## src/rtl/slot_pkg.sv

```systemverilog
// Shared types and helpers for the slot machine game controller.
package slot_pkg;

    localparam int NUM_REELS = 3;
    localparam int SYM_W     = 4;

    typedef logic [SYM_W-1:0] symbol_t;

    typedef enum logic [2:0] {IDLE, SPIN, SETTLE, EVAL, SHOW} state_t;

    // One-subtract wrap; the extra sum bit keeps 15+3 from overflowing at NUM_SYMBOLS=16.
    function automatic symbol_t step_sym(symbol_t v, int inc, int ns);
        logic [SYM_W:0] s;
        s = {1'b0, v} + (SYM_W+1)'(inc);
        if (s >= (SYM_W+1)'(ns))
            s = s - (SYM_W+1)'(ns);
        return s[SYM_W-1:0];
    endfunction

endpackage

```

## src/rtl/tick_gen.sv

```systemverilog
// Single-cycle enable every DIV cycles while en is high; counter parked at 0 otherwise.
module tick_gen #(
    parameter int DIV = 4
) (
    input  logic mclk,
    input  logic rst_n,
    input  logic en,
    output logic tick
);

    localparam int CW = $clog2(DIV);

    logic [CW-1:0] cnt;

    assign tick = en && (cnt == CW'(DIV - 1));

    always_ff @(posedge mclk or negedge rst_n) begin
        if (!rst_n)
            cnt <= '0;
        else if (!en || tick)
            cnt <= '0;
        else
            cnt <= cnt + 1'b1;
    end

endmodule

```

## src/rtl/reel_sequencer.sv

```systemverilog
// Slot machine game sequencer: start, spin, staggered stop per reel, evaluate, show result.
module reel_sequencer
    import slot_pkg::*;
#(
    parameter int TICK_DIV     = 2_000_000,
    parameter int NUM_SYMBOLS  = 10,
    parameter int SETTLE_TICKS = 3,
    parameter int HOLD_TICKS   = 25
) (
    input  logic       mclk,
    input  logic       rst_n,
    input  logic       start,
    input  logic       stop,
    output logic [3:0] reel0,
    output logic [3:0] reel1,
    output logic [3:0] reel2,
    output logic [2:0] spinning,
    output logic       busy,
    output logic       win,
    output logic       win_valid
);

    localparam int SW = $clog2(SETTLE_TICKS + 1);
    localparam int HW = $clog2(HOLD_TICKS + 1);

    state_t        state;
    symbol_t       reel    [NUM_REELS];
    symbol_t       stepped [NUM_REELS];
    logic [1:0]    target;
    logic [1:0]    lowest;
    logic [2:0]    remaining;
    logic [SW-1:0] settle_cnt;
    logic [HW-1:0] hold_cnt;
    logic          tick;

    tick_gen #(.DIV(TICK_DIV)) u_tick (
        .mclk  (mclk),
        .rst_n (rst_n),
        .en    (state != IDLE),
        .tick  (tick)
    );

    always_comb begin
        for (int i = 0; i < NUM_REELS; i++)
            stepped[i] = step_sym(reel[i], i + 1, NUM_SYMBOLS);
    end

    always_comb begin
        lowest = '0;
        for (int i = NUM_REELS - 1; i >= 0; i--)
            if (spinning[i]) lowest = 2'(i);
    end

    always_comb begin
        remaining         = spinning;
        remaining[target] = 1'b0;
    end

    always_ff @(posedge mclk or negedge rst_n) begin
        if (!rst_n) begin
            state      <= IDLE;
            for (int i = 0; i < NUM_REELS; i++) reel[i] <= '0;
            spinning   <= '0;
            target     <= '0;
            settle_cnt <= '0;
            hold_cnt   <= '0;
            busy       <= 1'b0;
            win        <= 1'b0;
            win_valid  <= 1'b0;
        end else begin
            win_valid <= 1'b0;
            // Reels only move while their spinning bit is set, so no state gating is needed.
            if (tick)
                for (int i = 0; i < NUM_REELS; i++)
                    if (spinning[i]) reel[i] <= stepped[i];

            case (state)
                IDLE: if (start) begin
                    state    <= SPIN;
                    spinning <= 3'b111;
                    busy     <= 1'b1;
                    win      <= 1'b0;
                end
                SPIN: if (stop) begin
                    state      <= SETTLE;
                    target     <= lowest;
                    settle_cnt <= SW'(SETTLE_TICKS);
                end
                SETTLE: if (tick) begin
                    settle_cnt <= settle_cnt - 1'b1;
                    if (settle_cnt == SW'(1)) begin
                        spinning[target] <= 1'b0;
                        state            <= (remaining != '0) ? SPIN : EVAL;
                    end
                end
                EVAL: begin
                    win       <= (reel[0] == reel[1]) && (reel[1] == reel[2]);
                    win_valid <= 1'b1;
                    hold_cnt  <= HW'(HOLD_TICKS);
                    state     <= SHOW;
                end
                SHOW: if (tick) begin
                    hold_cnt <= hold_cnt - 1'b1;
                    if (hold_cnt == HW'(1)) begin
                        state <= IDLE;
                        busy  <= 1'b0;
                    end
                end
                default: state <= IDLE;
            endcase
        end
    end

    assign reel0 = reel[0];
    assign reel1 = reel[1];
    assign reel2 = reel[2];

endmodule

```

## config.mk

```make
export PLATFORM = ihp-sg13g2
export DESIGN_NAME = reel_sequencer
export DESIGN_NICKNAME = d
export VERILOG_FILES = /design/src/rtl/slot_pkg.sv /design/src/rtl/tick_gen.sv /design/src/rtl/reel_sequencer.sv
export SDC_FILE = /design/constraint.sdc
export NUM_CORES = 1
export LEC_CHECK = 0
export BUFFER_PORTS_ARGS = -buffer_cell sg13g2_buf_1
export CAP_MARGIN = 0
export CORE_MARGIN = 20
export CORE_UTILIZATION = 44
export CTS_BUF_LIST = sg13g2_buf_16
export CTS_CLUSTER_DIAMETER = 50
export DETAILED_ROUTE_END_ITERATION = 16
export HOLD_SLACK_MARGIN = 0.03
export SLEW_MARGIN = 20
export SYNTH_ARGS = -nofsm -noshare
export SYNTH_HDL_FRONTEND = slang
export SYNTH_SLANG_ARGS = --single-unit
```

## constraint.sdc

```tcl
create_clock -name mclk -period 3.15 [get_ports mclk]
set_clock_uncertainty 0.15 [all_clocks]
set_input_delay 0.1575 -clock mclk [delete_from_list [all_inputs] [get_ports mclk]]
set_output_delay 0.1575 -clock mclk [all_outputs]
set_load 0.02 [all_outputs]
```

## ihp-sg13g2_excerpts/config.mk

```make
# Some lines of ihp-sg13g2/config.mk
# The design's config.mk overrides what is set with ?=.
export DONT_USE_CELLS += \
sg13g2_lgcp_1 \
sg13g2_sighold \
sg13g2_slgcp_1 \
sg13g2_dfrbp_2
export MIN_ROUTING_LAYER    ?= Metal2
export MAX_ROUTING_LAYER    ?= Metal5
```

## ihp-sg13g2_excerpts/tech.lef

```lef
# Some lines of ihp-sg13g2/lef/sg13g2_tech.lef
LAYER Metal2
  TYPE ROUTING ;
  DIRECTION VERTICAL ;
  PITCH 0.48 ;
  WIDTH 0.20 ;
END Metal2
LAYER Metal3
  TYPE ROUTING ;
  DIRECTION HORIZONTAL ;
  PITCH 0.42 ;
  WIDTH 0.20 ;
END Metal3
LAYER Metal4
  TYPE ROUTING ;
  DIRECTION VERTICAL ;
  PITCH 0.48 ;
  WIDTH 0.20 ;
END Metal4
LAYER Metal5
  TYPE ROUTING ;
  DIRECTION HORIZONTAL ;
  PITCH 0.42 ;
  WIDTH 0.20 ;
END Metal5
# Some lines of ihp-sg13g2/lef/sg13g2_stdcell.lef
SITE CoreSite
  CLASS CORE ;
  SIZE 0.48 BY 3.78 ;
END CoreSite
```

## ihp-sg13g2_excerpts/setRC.tcl

```tcl
# Some lines of ihp-sg13g2/setRC.tcl
# kohm/um and pF/um, for estimates until the routed wires are extracted.
set_layer_rc -layer Metal2 -resistance 2.53519E-03 -capacitance 1.69121E-04
set_layer_rc -layer Metal3 -resistance 1.54329E-03 -capacitance 1.82832E-04
set_layer_rc -layer Metal4 -resistance 6.31424E-04 -capacitance 1.66454E-04
set_layer_rc -layer Metal5 -resistance 6.84051E-04 -capacitance 8.57431E-05
set_wire_rc -signal -resistance 2.07259E-03 -capacitance 1.73072E-04
set_wire_rc -clock -resistance 2.48603E-03 -capacitance 1.44812E-04
```

## ihp-sg13g2_excerpts/cells.lib

```liberty
/* Excerpt of the cell library that the flow read, with its values unchanged. Cells: for some kinds
   of gate, the type with the most instances after synthesis of run 1. It also covers part of the
   worst setup path after synthesis of run 1. Some of that path's arcs have their delay table, in
   full. Of an arc's conditions, only those that set its delay on the path are kept. The other
   tables are samples, cut to their first index points. Everything else is left out. */
/* ihp-sg13g2/lib/sg13g2_stdcell_typ_1p20V_25C.lib */
library (sg13g2_stdcell_typ_1p20V_25C) {
  delay_model : table_lookup;
  capacitive_load_unit (1,pf);
  leakage_power_unit : "1pW";
  time_unit : "1ns";
  voltage_unit : "1V";
  input_threshold_pct_fall : 50;
  input_threshold_pct_rise : 50;
  nom_temperature : 25;
  nom_voltage : 1.2;
  output_threshold_pct_fall : 50;
  output_threshold_pct_rise : 50;
  slew_lower_threshold_pct_fall : 20;
  slew_lower_threshold_pct_rise : 20;
  slew_upper_threshold_pct_fall : 80;
  slew_upper_threshold_pct_rise : 80;
  operating_conditions (sg13g2_stdcell_typ_1p20V_25C) {
    process : 1;
    temperature : 25;
    voltage : 1.2;
  }
  lu_table_template (TIMING_DELAY_7x7ds1) {
    variable_1 : input_net_transition;
    variable_2 : total_output_net_capacitance;
  }
  power_lut_template (passive_POWER_7x1ds1) {
    variable_1 : input_transition_time;
  }
  cell (sg13g2_dfrbpq_1) {
    area : 48.9888;
    cell_leakage_power : 510.516;
    pin (Q) {
      direction : "output";
      function : "IQ";
      max_capacitance : 0.3;
    }
    pin (CLK) {
      direction : "input";
      capacitance : 0.00276968;
      rise_capacitance : 0.00296935;
      fall_capacitance : 0.00253673;
      internal_power () {
        rise_power (passive_POWER_7x1ds1) {
          index_1 ("0.0186, 0.0966");
          values ( \
            "0.0110468, 0.0106605" \
          );
        }
      }
    }
    pin (D) {
      direction : "input";
      capacitance : 0.00141962;
      rise_capacitance : 0.00140953;
      fall_capacitance : 0.00142972;
    }
    pin (RESET_B) {
      direction : "input";
      capacitance : 0.00508666;
      rise_capacitance : 0.00509659;
      fall_capacitance : 0.00507838;
    }
    ff (IQ,IQN) {
      clear : "RESET_B'";
      clocked_on : "CLK";
      next_state : "D";
    }
  }
  cell (sg13g2_inv_1) {
    area : 5.4432;
    cell_leakage_power : 63.0032;
    pin (Y) {
      direction : "output";
      function : "!(A)";
      max_capacitance : 0.3;
    }
    pin (A) {
      direction : "input";
      capacitance : 0.00286745;
      rise_capacitance : 0.0029192;
      fall_capacitance : 0.00281571;
    }
  }
  cell (sg13g2_nand2_1) {
    area : 7.2576;
    cell_leakage_power : 81.2456;
    pin (Y) {
      direction : "output";
      function : "!(A*B)";
      max_capacitance : 0.3;
    }
    pin (A) {
      direction : "input";
      capacitance : 0.00288593;
      rise_capacitance : 0.00292764;
      fall_capacitance : 0.00284422;
    }
    pin (B) {
      direction : "input";
      capacitance : 0.00297812;
      rise_capacitance : 0.00309603;
      fall_capacitance : 0.0028602;
    }
  }
  cell (sg13g2_nand4_1) {
    area : 10.8864;
    pin (Y) {
      direction : "output";
      function : "!(A*B*C*D)";
      max_capacitance : 0.3;
      timing () {
        related_pin : "C";
        timing_sense : negative_unate;
        timing_type : combinational;
        cell_fall (TIMING_DELAY_7x7ds1) {
          index_1 ("0.0186, 0.0966, 0.174, 0.3294, 0.6408, 1.263, 2.5074");
          index_2 ("0.001, 0.0234, 0.039, 0.0648, 0.108, 0.18, 0.3");
          values ( \
            "0.0791897, 0.257114, 0.379621, 0.581898, 0.920276, 1.48483, 2.42468", \
            "0.10484, 0.287102, 0.410026, 0.612881, 0.951772, 1.51633, 2.45636", \
            "0.122763, 0.31317, 0.436788, 0.639716, 0.978718, 1.5433, 2.48382", \
            "0.149237, 0.359991, 0.487556, 0.692292, 1.03187, 1.59691, 2.53813", \
            "0.184844, 0.43981, 0.57861, 0.793643, 1.13878, 1.70466, 2.64554", \
            "0.231357, 0.56474, 0.728882, 0.968928, 1.3381, 1.91894, 2.86522", \
            "0.305536, 0.750595, 0.96008, 1.24848, 1.67121, 2.30329, 3.28792" \
          );
        }
      }
    }
    pin (A) {
      direction : "input";
      capacitance : 0.00287103;
      rise_capacitance : 0.00290247;
      fall_capacitance : 0.00283958;
    }
    pin (B) {
      direction : "input";
      capacitance : 0.00301034;
      rise_capacitance : 0.00310698;
      fall_capacitance : 0.00291369;
    }
    pin (C) {
      direction : "input";
      capacitance : 0.00302907;
      rise_capacitance : 0.00313842;
      fall_capacitance : 0.00291972;
    }
    pin (D) {
      direction : "input";
      capacitance : 0.00299934;
      rise_capacitance : 0.00312127;
      fall_capacitance : 0.00287742;
    }
  }
  cell (sg13g2_nor2_1) {
    area : 7.2576;
    cell_leakage_power : 82.9235;
    pin (Y) {
      direction : "output";
      function : "!(A+B)";
      max_capacitance : 0.3;
    }
    pin (A) {
      direction : "input";
      capacitance : 0.00304068;
      rise_capacitance : 0.00301218;
      fall_capacitance : 0.00306918;
    }
    pin (B) {
      direction : "input";
      capacitance : 0.00291906;
      rise_capacitance : 0.00299277;
      fall_capacitance : 0.00284534;
    }
  }
  cell (sg13g2_xnor2_1) {
    area : 14.5152;
    pin (Y) {
      direction : "output";
      function : "!(A^B)";
      max_capacitance : 0.3;
      timing () {
        related_pin : "B";
        timing_sense : positive_unate;
        timing_type : combinational;
        when : "A";
        cell_fall (TIMING_DELAY_7x7ds1) {
          index_1 ("0.0186, 0.0966, 0.174, 0.3294, 0.6408, 1.263, 2.5074");
          index_2 ("0.001, 0.0234, 0.039, 0.0648, 0.108, 0.18, 0.3");
          values ( \
            "0.0719399, 0.16319, 0.226812, 0.332832, 0.510714, 0.807499, 1.30246", \
            "0.103958, 0.197621, 0.261463, 0.36738, 0.544958, 0.841922, 1.3369", \
            "0.124748, 0.219568, 0.283388, 0.389361, 0.566959, 0.863857, 1.35867", \
            "0.154555, 0.252014, 0.315671, 0.421833, 0.598694, 0.895938, 1.39053", \
            "0.19492, 0.296388, 0.360298, 0.466335, 0.643191, 0.939194, 1.43381", \
            "0.244924, 0.354675, 0.419307, 0.524735, 0.701758, 0.997893, 1.49123", \
            "0.304219, 0.432399, 0.497355, 0.60497, 0.782212, 1.07803, 1.5721" \
          );
        }
      }
    }
    pin (A) {
      direction : "input";
      capacitance : 0.00562179;
      rise_capacitance : 0.00565498;
      fall_capacitance : 0.0055886;
    }
    pin (B) {
      direction : "input";
      capacitance : 0.00508831;
      rise_capacitance : 0.00510961;
      fall_capacitance : 0.00506701;
    }
  }
  cell (sg13g2_xor2_1) {
    area : 14.5152;
    cell_leakage_power : 184.817;
    pin (X) {
      direction : "output";
      function : "(A^B)";
      max_capacitance : 0.3;
    }
    pin (A) {
      direction : "input";
      capacitance : 0.00574527;
      rise_capacitance : 0.00581365;
      fall_capacitance : 0.00567688;
    }
    pin (B) {
      direction : "input";
      capacitance : 0.00513561;
      rise_capacitance : 0.00521677;
      fall_capacitance : 0.00505445;
    }
  }
}
```

; ---- Use of the excerpt's cells after synthesis of run 1
[synth_cells_by_type]
columns = cell, count, total_area_um2
row1 = dfrbpq_1, 50, 2449.4
row2 = nor2_1, 38, 275.8
row3 = nand2_1, 25, 181.4
row4 = inv_1, 20, 108.9
row5 = xor2_1, 19, 275.8
row6 = nand4_1, 12, 130.6
row7 = xnor2_1, 9, 130.6
row8 = other types (23), 113, 1191.9
row9 = all cells, 286, 4744.5

; ---- Worst setup path after synthesis of run 1, arc by arc
; OpenSTA, ideal clock, no wires.
[synth_launch]
path_kind = register to register
launch_clk_at_ns = 0.0000
[synth_arcs]
columns = cell, pins, edge_in_out, in_slew_ns, fanout, output_load_pF, arc_delay_ns
row1 = dfrbpq_1, CLK -> Q, rise -> fall, 0.0000, 7, 0.0229, 0.1989
row2 = nor2_1, A -> Y, fall -> rise, 0.0773, 1, 0.0031, 0.0728
row3 = nand4_1, C -> Y, rise -> fall, 0.0528, 4, 0.0230, 0.2667
row4 = nor3_2, B -> Y, fall -> rise, 0.2794, 10, 0.0301, 0.2704
row5 = nand4_1, C -> Y, rise -> fall, 0.2420, 1, 0.0051, 0.1705
row6 = xnor2_1, B -> Y, fall -> fall, 0.1121, 1, 0.0014, 0.1099
[synth_path_end]
arrival_time_ns = 1.0892
required_time_ns = 2.8744
slack_ns = 1.7852

==> results.tsv, run 1 <==
metric	value	unit
Worst path slowest cell	nand4_1	
max-cap viol count	0	
CTS Sinks	50	
share of layout cells above drive strength 1	0.05167	
status	finished clean	
Clock Power Share	0.418	
cell area after synthesis	4745	um2
yosys warns	1	
Buf/Inv on CP	2	
Rows	26	
Worst-path clk slew	0.02	ns
RSZ-0062 raised after global routing	false	
min cycle time layout	1.975	ns
Skew-Pair Late Insertion Delay	0.16	ns
Metal3 routed WL	3.572	mm
Max stage delay on crit path	0.34	ns
Slew Limit Headroom	0.8219	
CORE AREA	10190	um2
Die Height	143.8	um
Final Setup Violations	0	
final core occ	0.5283	
Flop pwr share	0.574	
Cells after Synth	286	
number of global-route vias before repair	2040	
drt pass-1 iters	4	
grt ovf	0	
critical-path cell list	nand4_1, nor2_2, nand4_1, nand2_1, buf_1, buf_1, nor2_1	
fin crit share	0.6269	
Ports	22	
library cells used by synthesis	30	
clk buf depth	2	
nets	329	
min-delay worst type	input port to register	
TNS Setup	0	ns
CP delay by family, top	simple AND/OR/NAND/NOR gates	
CTS tree	built	
Final Instance Area	5383	um2
mean post-synth cell area	16.59	um2
Crit path arrival time	1.87	ns
flops & latches, synth	50	
commonest non-fill, non-tap cell in the layout	dfrbpq_1	
Tap Count	0	
max-fanout violation count	0	
count of final hold-check violations	0	
WL final	7.553	mm
final antenna-violating net count	0	
total number of vias	2065	
CP startpoint kind	register	
routed len/inst	22.96	um
Starting Density	0.4656	
Post-CTS Hold Buffers	0	
Syn Nets	290	
Final Power	1.466	mW
Tightest Pin Transition	0.4466	ns
chip width	143.8	um
Die ar.	20690	um2
P_leak	327.5	nW
crit path max fanout	8	
most frequent cells in the layout	50 x dfrbpq_1, 38 x nor2_1, 34 x buf_1, 26 x inv_1, 25 x nand2_1	
Power Dens Cells	272.3	nW/um2
logic gate share of total power	0.008	
switching pwr	201.8	uW
Metal4 routed WL	101	um
wl on Metal2	3.879	mm
largest net degree at the start of global routing	9	
CTS H-Tree Depth	3	
register area share after synthesis	0.5163	
antenna violations before repair	0	
gp weighted congestion	0.4627	
WS Path Type	register to register	
IO Port Bufs	20	
Fmax achieved	506.4	MHz
sw frac	0.1377	
Pins Over Slew Limit	0	
Placement Cell Area	4942	um2
Setup crit end kind	register	
# DRC	0	
drt first-iter violations	94	
clk root buf	buf_16	
Post-DP HPWL	5.794	mm
Via density	6.277	
post_cts resized	0	
n_diodes	0	
Area Overhead vs Synth	13.46	%
Inserted Clock Buffers	9	
first-pass GRT wire length	11.92	mm
setup bufs post-CTS	0	
gr usage total	0.05168	
P_int	1.264	mW
VDD IR max	0.002781	V
Worst EP required	3.04	ns
==> state kept, by name (all words and copies together), names as in the netlist <==
register	flops
reel0	4
u_tick.cnt	21
win	1
settle_cnt	2
state	3
reel1	3
reel2	4
win_valid	1
hold_cnt	5
spinning	3
target	2
busy	1
==> power by group through the flow <==
stage / registers [mW] / logic (mW) / clock network [mW]
after floorplan: 0.848 / 0.00171 / 0
after global placement: 0.847 / 0.0123 / 0
after global routing: 0.840 / 0.0137 / 0.642
final: 0.841 / 0.0123 / 0.613
after CTS: 0.841 / 0.0126 / 0.622
after detailed placement: 0.847 / 0.0126 / 0
==> through the flow <==
stage | std cells | hold slack [ns] | worst slack (ns)
global placement | 314 | 0.1314 | 1.250
detailed placement | 314 | 0.1366 | 1.140
CTS | 329 | 0.06754 | 1.135
global route | 329 | 0.07251 | 0.9573
floorplan | 286 | 0.1045 | 1.785
finish | 329 | 0.07983 | 1.175
==> synthesized netlist by cell type, drive strengths merged <==
cell	instances	share of area
or4	1	0.0031
o21ai	9	0.017
nand4	12	0.028
nor4	11	0.034
tielo	1	0.0015
mux2	2	0.0076
a22oi	5	0.011
or2	2	0.0038
and2	6	0.011
nand3	19	0.036
nand2	25	0.038
nand2b	3	0.0057
buf	6	0.010
dfrbpq	50	0.52
nor3	14	0.028
xor2	19	0.058
a21o	4	0.011
nor2b	9	0.019
a21oi	10	0.019
nand3b	1	0.0027
a221oi	6	0.018
or3	3	0.0080
xnor2	9	0.028
inv	20	0.023
nor2	39	0.060
==> cell type report <==
class                      instances  area (um2)
fill                             580        4806
sequential                        50        2449
multi-input combinational        209        2130
clock buffer                       9       408.2
timing repair buffer              34       246.8
inverter                          20       108.9
clock inverter                     6       32.66
tie                                1       7.258
==> worst register-to-register path, delay by kind of cell (launching register included) <==
family                 cells  stage delay [ns]
DFF                        1             0.22
buffers and inverters      2             0.37
and+or+nand+nor            5             1.11
==> cell families after synthesis <==
family / share of synthesized area
buffers and inverters: 0.03327
other: 0.001530
AND/OR/NAND/NOR: 0.2788
XOR/XNOR: 0.08566
flip-flops: 0.5163
multiplexers: 0.007648
AO/OA/AOI/OAI: 0.07683
==> layer usage <==
layer / part of all wire / vias to the layer above / GRT usage
Metal1: - / 1107 / -
Metal2: 0.51 / 941 / 0.1249
Metal3: 0.47 / 17 / 0.08610
Metal4: 0.013 / 0 / 0
Metal5: 0 / - / 0
==> worst paths after layout <==
kind / startpoint / to / slack, ns / depth (start not counted)
max in group asynchronous: rst_n / u_tick.cnt[8] / 2.17 / 3
max reg2reg: u_tick.cnt[0] / u_tick.cnt[13] / 1.18 / 7
min: stop / state[0] / 0.08 / 4
max: u_tick.cnt[0] / u_tick.cnt[13] / 1.18 / 7
min in group asynchronous: rst_n / settle_cnt[1] / 0.11 / 1
min reg2reg: busy / busy / 0.15 / 2
Power figures use the tool's default switching activity.
==> inputs of run 2 (changes only) <==
--- a/config.mk
+++ b/config.mk
@@ -13,6 +13,7 @@
 export CTS_CLUSTER_DIAMETER = 50
 export DETAILED_ROUTE_END_ITERATION = 16
 export HOLD_SLACK_MARGIN = 0.03
+export PLACE_DENSITY = 0.66
 export SLEW_MARGIN = 20
 export SYNTH_ARGS = -nofsm -noshare
 export SYNTH_HDL_FRONTEND = slang
==> constraint.sdc (replaced) <==
create_clock -name mclk -period 1.6 [get_ports mclk]
set_clock_uncertainty 0.15 [all_clocks]
set_input_delay 0.08 -clock mclk [delete_from_list [all_inputs] [get_ports mclk]]
set_output_delay 0.08 -clock mclk [all_outputs]
set_load 0.02 [all_outputs]
==> run 2 against run 1 <==
Wire length grew 2.3%. Flip-flop and latch count is the same. Final cell count grew 7.0%. Critical path type unchanged. Power grew 97%. Core utilization grew 2.1 points. Design area grew 4.0%. Worst hold slack lost 0.041 ns. Highest routed layer unchanged. Die area is the same. Sequential share of layout area shrank 1.7 points.
==> results.tsv, run 2 (synthesized netlist as in run 1, its figures left out) <==
metric	value	unit	change
logic gate share of total power	0.010		was 0.008
grt ovf	0		unchanged
Starting Density	0.4656		unchanged
Inserted Clock Buffers	9		unchanged
Area Overhead vs Synth	17.97	%	was 13.46%
Clock Power Share	0.417		was 0.418
Slew Limit Headroom	0.8617		was 0.8219
nets	352		was 329
P_leak	317.7	nW	was 327.5 nW
Hold WS	0.03916	ns	was 0.07983 ns
Crit path arrival time	1.37	ns	was 1.87 ns
first-pass GRT wire length	12.65	mm	was 11.92 mm
antenna violations before repair	0		unchanged
CTS Sinks	50		unchanged
share of layout cells above drive strength 1	0.06818		was 0.05167
IO Port Bufs	20		unchanged
Worst-path clk slew	0.02	ns	about the same
RSZ-0062 raised after global routing	false		unchanged
Pins Over Slew Limit	0		unchanged
switching pwr	395.9	uW	was 201.8 uW
Via density	6.156		was 6.277
Fmax achieved	676.7	MHz	was 506.4 MHz
fill cell count	560		was 580
TNS Setup	0	ns	unchanged
Regs by FF count	u_tick.cnt x21, hold_cnt x5		unchanged
Post-DP HPWL	5.790	mm	was 5.794 mm
VDD IR max	0.005141	V	was 0.002781 V
count of final hold-check violations	0		unchanged
WS Path Type	register to register		unchanged
Skew-Pair Late Insertion Delay	0.16	ns	about the same
CTS H-Tree Depth	3		unchanged
final antenna-violating net count	0		unchanged
commonest non-fill, non-tap cell in the layout	dfrbpq_1		unchanged
largest net degree at the start of global routing	9		unchanged
Tightest Pin Transition	0.3468	ns	was 0.4466 ns
number of global-route vias before repair	2174		was 2040
max reg flops	21		unchanged
n_diodes	0		unchanged
crit path max fanout	6		was 8
Final Instance Area	5597	um2	was 5383 um2
Placement Cell Area	5062	um2	was 4942 um2
max-cap viol count	0		unchanged
Final Non-Filler Cells	352		was 329
gp weighted congestion	0.4668		was 0.4627
chip width	143.8	um	unchanged
CP startpoint kind	register		unchanged
placed instance count	330		was 314
sw frac	0.1371		was 0.1377
Worst EP required	1.49	ns	was 3.04 ns
Setup crit end kind	register		unchanged
total number of vias	2167		was 2065
gr usage total	0.05377		was 0.05168
clk root buf	buf_16		unchanged
Die Height	143.8	um	unchanged
Ports	22		unchanged
drt pass-1 iters	4		unchanged
WL final	7.724	mm	was 7.553 mm
min-delay worst type	input port to register		unchanged
max-fanout violation count	0		unchanged
Tap Count	0		unchanged
routed len/inst	21.94	um	was 22.96 um
status	finished clean		unchanged
Final Setup Violations	0		unchanged
Die ar.	20690	um2	unchanged
most flop-heavy register	u_tick.cnt		unchanged
# DRC	0		unchanged
fin crit share	0.9236		was 0.6269
clk buf depth	2		unchanged
drt first-iter violations	110		was 94
Rows	26		unchanged
min cycle time layout	1.478	ns	was 1.975 ns
CORE AREA	10190	um2	unchanged
CTS tree	built		unchanged
Flop pwr share	0.573		was 0.574
P_int	2.491	mW	was 1.264 mW
most frequent cells in the layout	50 x dfrbpq_1, 49 x buf_1, 38 x nor2_1, 26 x inv_1, 24 x nand2_1		was 50 x dfrbpq_1, 38 x nor2_1, 34 x buf_1, 26 x inv_1, 25 x nand2_1
Power Dens Cells	515.9	nW/um2	was 272.3 nW/um2
-- run 2: cell count changes in the layout (fill, tap and decap cells not counted) --
cell,previous run,this run
buf_1,34,49
buf_2,0,5
dlygate4sd3_1,0,2
buf_8,0,1
nand2_1,25,24
nand2_2,0,1
-- run 2: power by group through the flow --
stage / Clock, mW / Combinational (mW) / Sequential [mW]
after detailed placement: 0 / 0.0266 / 1.67
after CTS: 1.22 / 0.0294 / 1.66
after floorplan: 0 / 0.00335 / 1.67
after global routing: 1.26 / 0.0323 / 1.65
final: 1.20 / 0.0286 / 1.66
after global placement: 0 / 0.0261 / 1.67
-- run 2: repair_timing --
item | in CTS | in global routing
setup buffers | 0 | 5
endpoints found under the setup margin | 0 | 18
resized for setup | 0 | 2
hold buffers | 2 | 0
endpoints found under the hold margin | 3 | 0
-- run 2: worst paths after layout --
kind / from / to / slack (ns) / depth (start not counted)
worst min register to register: win / win / 0.14 / 2
worst max-delay path: u_tick.cnt[0] / reel2[3] / 0.12 / 8
worst max register to register: u_tick.cnt[0] / reel2[3] / 0.12 / 8
max in group asynchronous: rst_n / u_tick.cnt[4] / 0.40 / 4
min in group asynchronous: rst_n / settle_cnt[0] / 0.36 / 2
worst min-delay path: start / busy / 0.04 / 3
-- run 2: area by class of cell --
class                      count  area [um2]  area share
inverter                      20       108.9     0.01945
tie                            1       7.258    0.001297
clock buffer                   9       408.2     0.07293
timing repair buffer          57       457.2     0.08169
sequential                    50        2449      0.4376
clock inverter                 6       32.66    0.005835
multi-input combinational    209        2134      0.3812
-- run 2: routing by layer --
layer	vias to the layer above	GRT usage	wire length (um)
Metal5	-	0	0
Metal4	0	0.0002283	64
Metal3	19	0.08733	3657
Metal2	987	0.1326	4002
Metal1	1161	-	-
-- run 2: per-stage QoR --
step                setup slack, ns  power (mW)    util
global route                0.01314       2.949  0.5493
floorplan                    0.2352       1.672       -
finish                       0.1222       2.888  0.5493
detailed placement          0.09202       1.694  0.4968
CTS                         0.08788       2.905  0.5433
global placement             0.1069       1.694  0.4968
-- run 2: critical path, stage by stage (launching register included) --
cell and delay (ns):
dfrbpq_1 0.22, nand4_1 0.11, buf_1 0.16, or2_1 0.15, buf_1 0.12, nor4_2 0.14
buf_2 0.13, nand4_1 0.12, nand3_1 0.07
==> inputs of run 3 (changes only) <==
==> constraint.sdc (replaced) <==
create_clock -name mclk -period 1.6 [get_ports mclk]
set_clock_uncertainty 0.15 [all_clocks]
set_input_delay 0.08 -clock mclk [delete_from_list [all_inputs] [get_ports mclk]]
set_output_delay 0.08 -clock mclk [all_outputs]
set_load 0.1 [all_outputs]
==> run 3 against run 2 <==
Critical path type unchanged. Critical endpoint is now reel2[1]. Die area is the same. Final cell count shrank 0.28%. First-iteration DRC count shrank 0.91%. Core utilization shrank 0.089 points. Sequential power is essentially flat. Flip-flop and latch count is the same.
==> results.tsv, run 3 (synthesized netlist as in run 1, its figures left out) <==
metric	value	unit	change
status	finished clean		unchanged
CORE AREA	10190	um2	unchanged
count of final hold-check violations	0		unchanged
Worst EP required	1.50	ns	was 1.49 ns
Fmax achieved	659.0	MHz	was 676.7 MHz
VDD IR max	0.007562	V	was 0.005141 V
gr usage total	0.05546		was 0.05377
Final Instance Area	5588	um2	was 5597 um2
fin crit share	0.9484		was 0.9236
Setup crit end kind	register		unchanged
Tightest Pin Transition	0.4261	ns	was 0.3468 ns
max reg flops	21		unchanged
Post-DP HPWL	5.869	mm	was 5.790 mm
Ports	22		unchanged
Crit path arrival time	1.41	ns	was 1.37 ns
FF-to-FF setup slack	0.08	ns	was 0.12 ns
IO Port Bufs	20		unchanged
Slew Limit Headroom	0.8301		was 0.8617
Worst-path clk slew	0.02	ns	about the same
gp weighted congestion	0.4689		was 0.4668
P_leak	321.5	nW	was 317.7 nW
r2r endpoint	reel2[1]		was reel2[3]
CTS tree	built		unchanged
clk buf depth	2		unchanged
clk root buf	buf_16		unchanged
crit path max fanout	4		was 6
Rows	26		unchanged
routed len/inst	22.87	um	was 21.94 um
WS Path Type	register to register		unchanged
reg2reg start	u_tick.cnt[17]		was u_tick.cnt[0]
antenna violations before repair	0		unchanged
max-fanout violation count	0		unchanged
fill cell count	546		was 560
share of layout cells above drive strength 1	0.07407		was 0.06818
Regs by FF count	u_tick.cnt x21, hold_cnt x5		unchanged
Starting Density	0.4656		unchanged
Area Overhead vs Synth	17.78	%	was 17.97%
CTS H-Tree Depth	3		unchanged
Pins Over Slew Limit	0		unchanged
Die ar.	20690	um2	unchanged
nets	351		was 352
min-delay worst type	input port to async pin		was input port to register
Placement Cell Area	5064	um2	was 5062 um2
drt first-iter violations	109		was 110
Die Height	143.8	um	unchanged
Via density	6.217		was 6.156
drt pass-1 iters	4		unchanged
FF-to-FF path depth	7		was 8
most frequent cells in the layout	50 x dfrbpq_1, 47 x buf_1, 38 x nor2_1, 26 x inv_1, 24 x nand2_1		was 50 x dfrbpq_1, 49 x buf_1, 38 x nor2_1, 26 x inv_1, 24 x nand2_1
max-cap viol count	0		unchanged
WL final	8.026	mm	was 7.724 mm
min cycle time layout	1.517	ns	was 1.478 ns
Inserted Clock Buffers	9		unchanged
first-pass GRT wire length	12.93	mm	was 12.65 mm
grt ovf	0		unchanged
largest net degree at the start of global routing	9		unchanged
# DRC	0		unchanged
TNS Setup	0	ns	unchanged
most flop-heavy register	u_tick.cnt		unchanged
number of global-route vias before repair	2205		was 2174
CP startpoint kind	register		unchanged
n_diodes	0		unchanged
Power Dens Cells	517.0	nW/um2	was 515.9 nW/um2
chip width	143.8	um	unchanged
CTS Sinks	50		unchanged
Skew-Pair Late Insertion Delay	0.16	ns	about the same
Final Setup Violations	0		unchanged
total number of vias	2182		was 2167
final antenna-violating net count	0		unchanged
commonest non-fill, non-tap cell in the layout	dfrbpq_1		unchanged
Tap Count	0		unchanged
## run 3: cell count changes in the layout (fill, tap and decap cells not counted), sizes merged
cell  before  now
buf       64   63
## run 3: worst max-delay path, cell delays in order, from the launching register on
cell,delay [ns]
dfrbpq_1,0.22
nand3_1,0.19
or4_1,0.24
buf_1,0.12
nor4_2,0.17
buf_2,0.14
a21oi_1,0.06
a21o_1,0.11
## run 3: final cells by class
cell class	count	area (um2)	area share
inverter	20	108.9	0.01948
multi-input combinational	209	2145	0.3838
clock inverter	6	32.66	0.005844
sequential	50	2449	0.4383
tie	1	7.258	0.001299
timing repair buffer	56	437.3	0.07825
clock buffer	9	408.2	0.07305
## run 3: worst max-delay path by stage
stage	start	end	slack, ns	cells past startpoint
2_1_floorplan	u_tick.cnt[7]	reel1[2]	0.21	5
3_3_place_gp	u_tick.cnt[1]	reel2[1]	0.12	7
3_5_place_dp	u_tick.cnt[0]	reel0[2]	0.09	7
4_1_cts	u_tick.cnt[0]	reel2[3]	0.05	7
5_1_grt	u_tick.cnt[17]	hold_cnt[2]	-0.02	6
6_report	u_tick.cnt[17]	reel2[1]	0.08	7
## run 3: power by group
part | internal, mW | total (mW) | switching (mW)
Combinational | 0.00849 | 0.0329 | 0.0243
Sequential | 1.65 | 1.66 | 0.000747
Clock | 0.828 | 1.20 | 0.372
## run 3: routing by layer
layer,GRT usage,up-vias,wire (um)
Metal1,-,1155,-
Metal2,0.1379,970,4136
Metal3,0.08838,53,3658
Metal4,0.001370,4,226
Metal5,0,-,4
## run 3: through the flow
stage	utilization	worst slack [ns]	hold WS [ns]	std cells	total power [mW]
after floorplan	-	0.2103	0.02701	286	1.676
after global placement	0.4970	0.1180	0.1352	330	1.698
after detailed placement	0.4970	0.09069	0.1369	330	1.698
after CTS	0.5434	0.04641	0.08754	347	2.908
after global routing	0.5484	-0.02044	0.09562	351	2.952
final	0.5484	0.08260	0.08525	351	2.889
## run 3: timing repair
item / in CTS / in global routing
gates resized for setup: 0 / 4
setup buffers: 0 / 4
setup endpoints to repair: 0 / 29
hold buffers: 2 / 0
endpoints found under the hold margin: 2 / 0
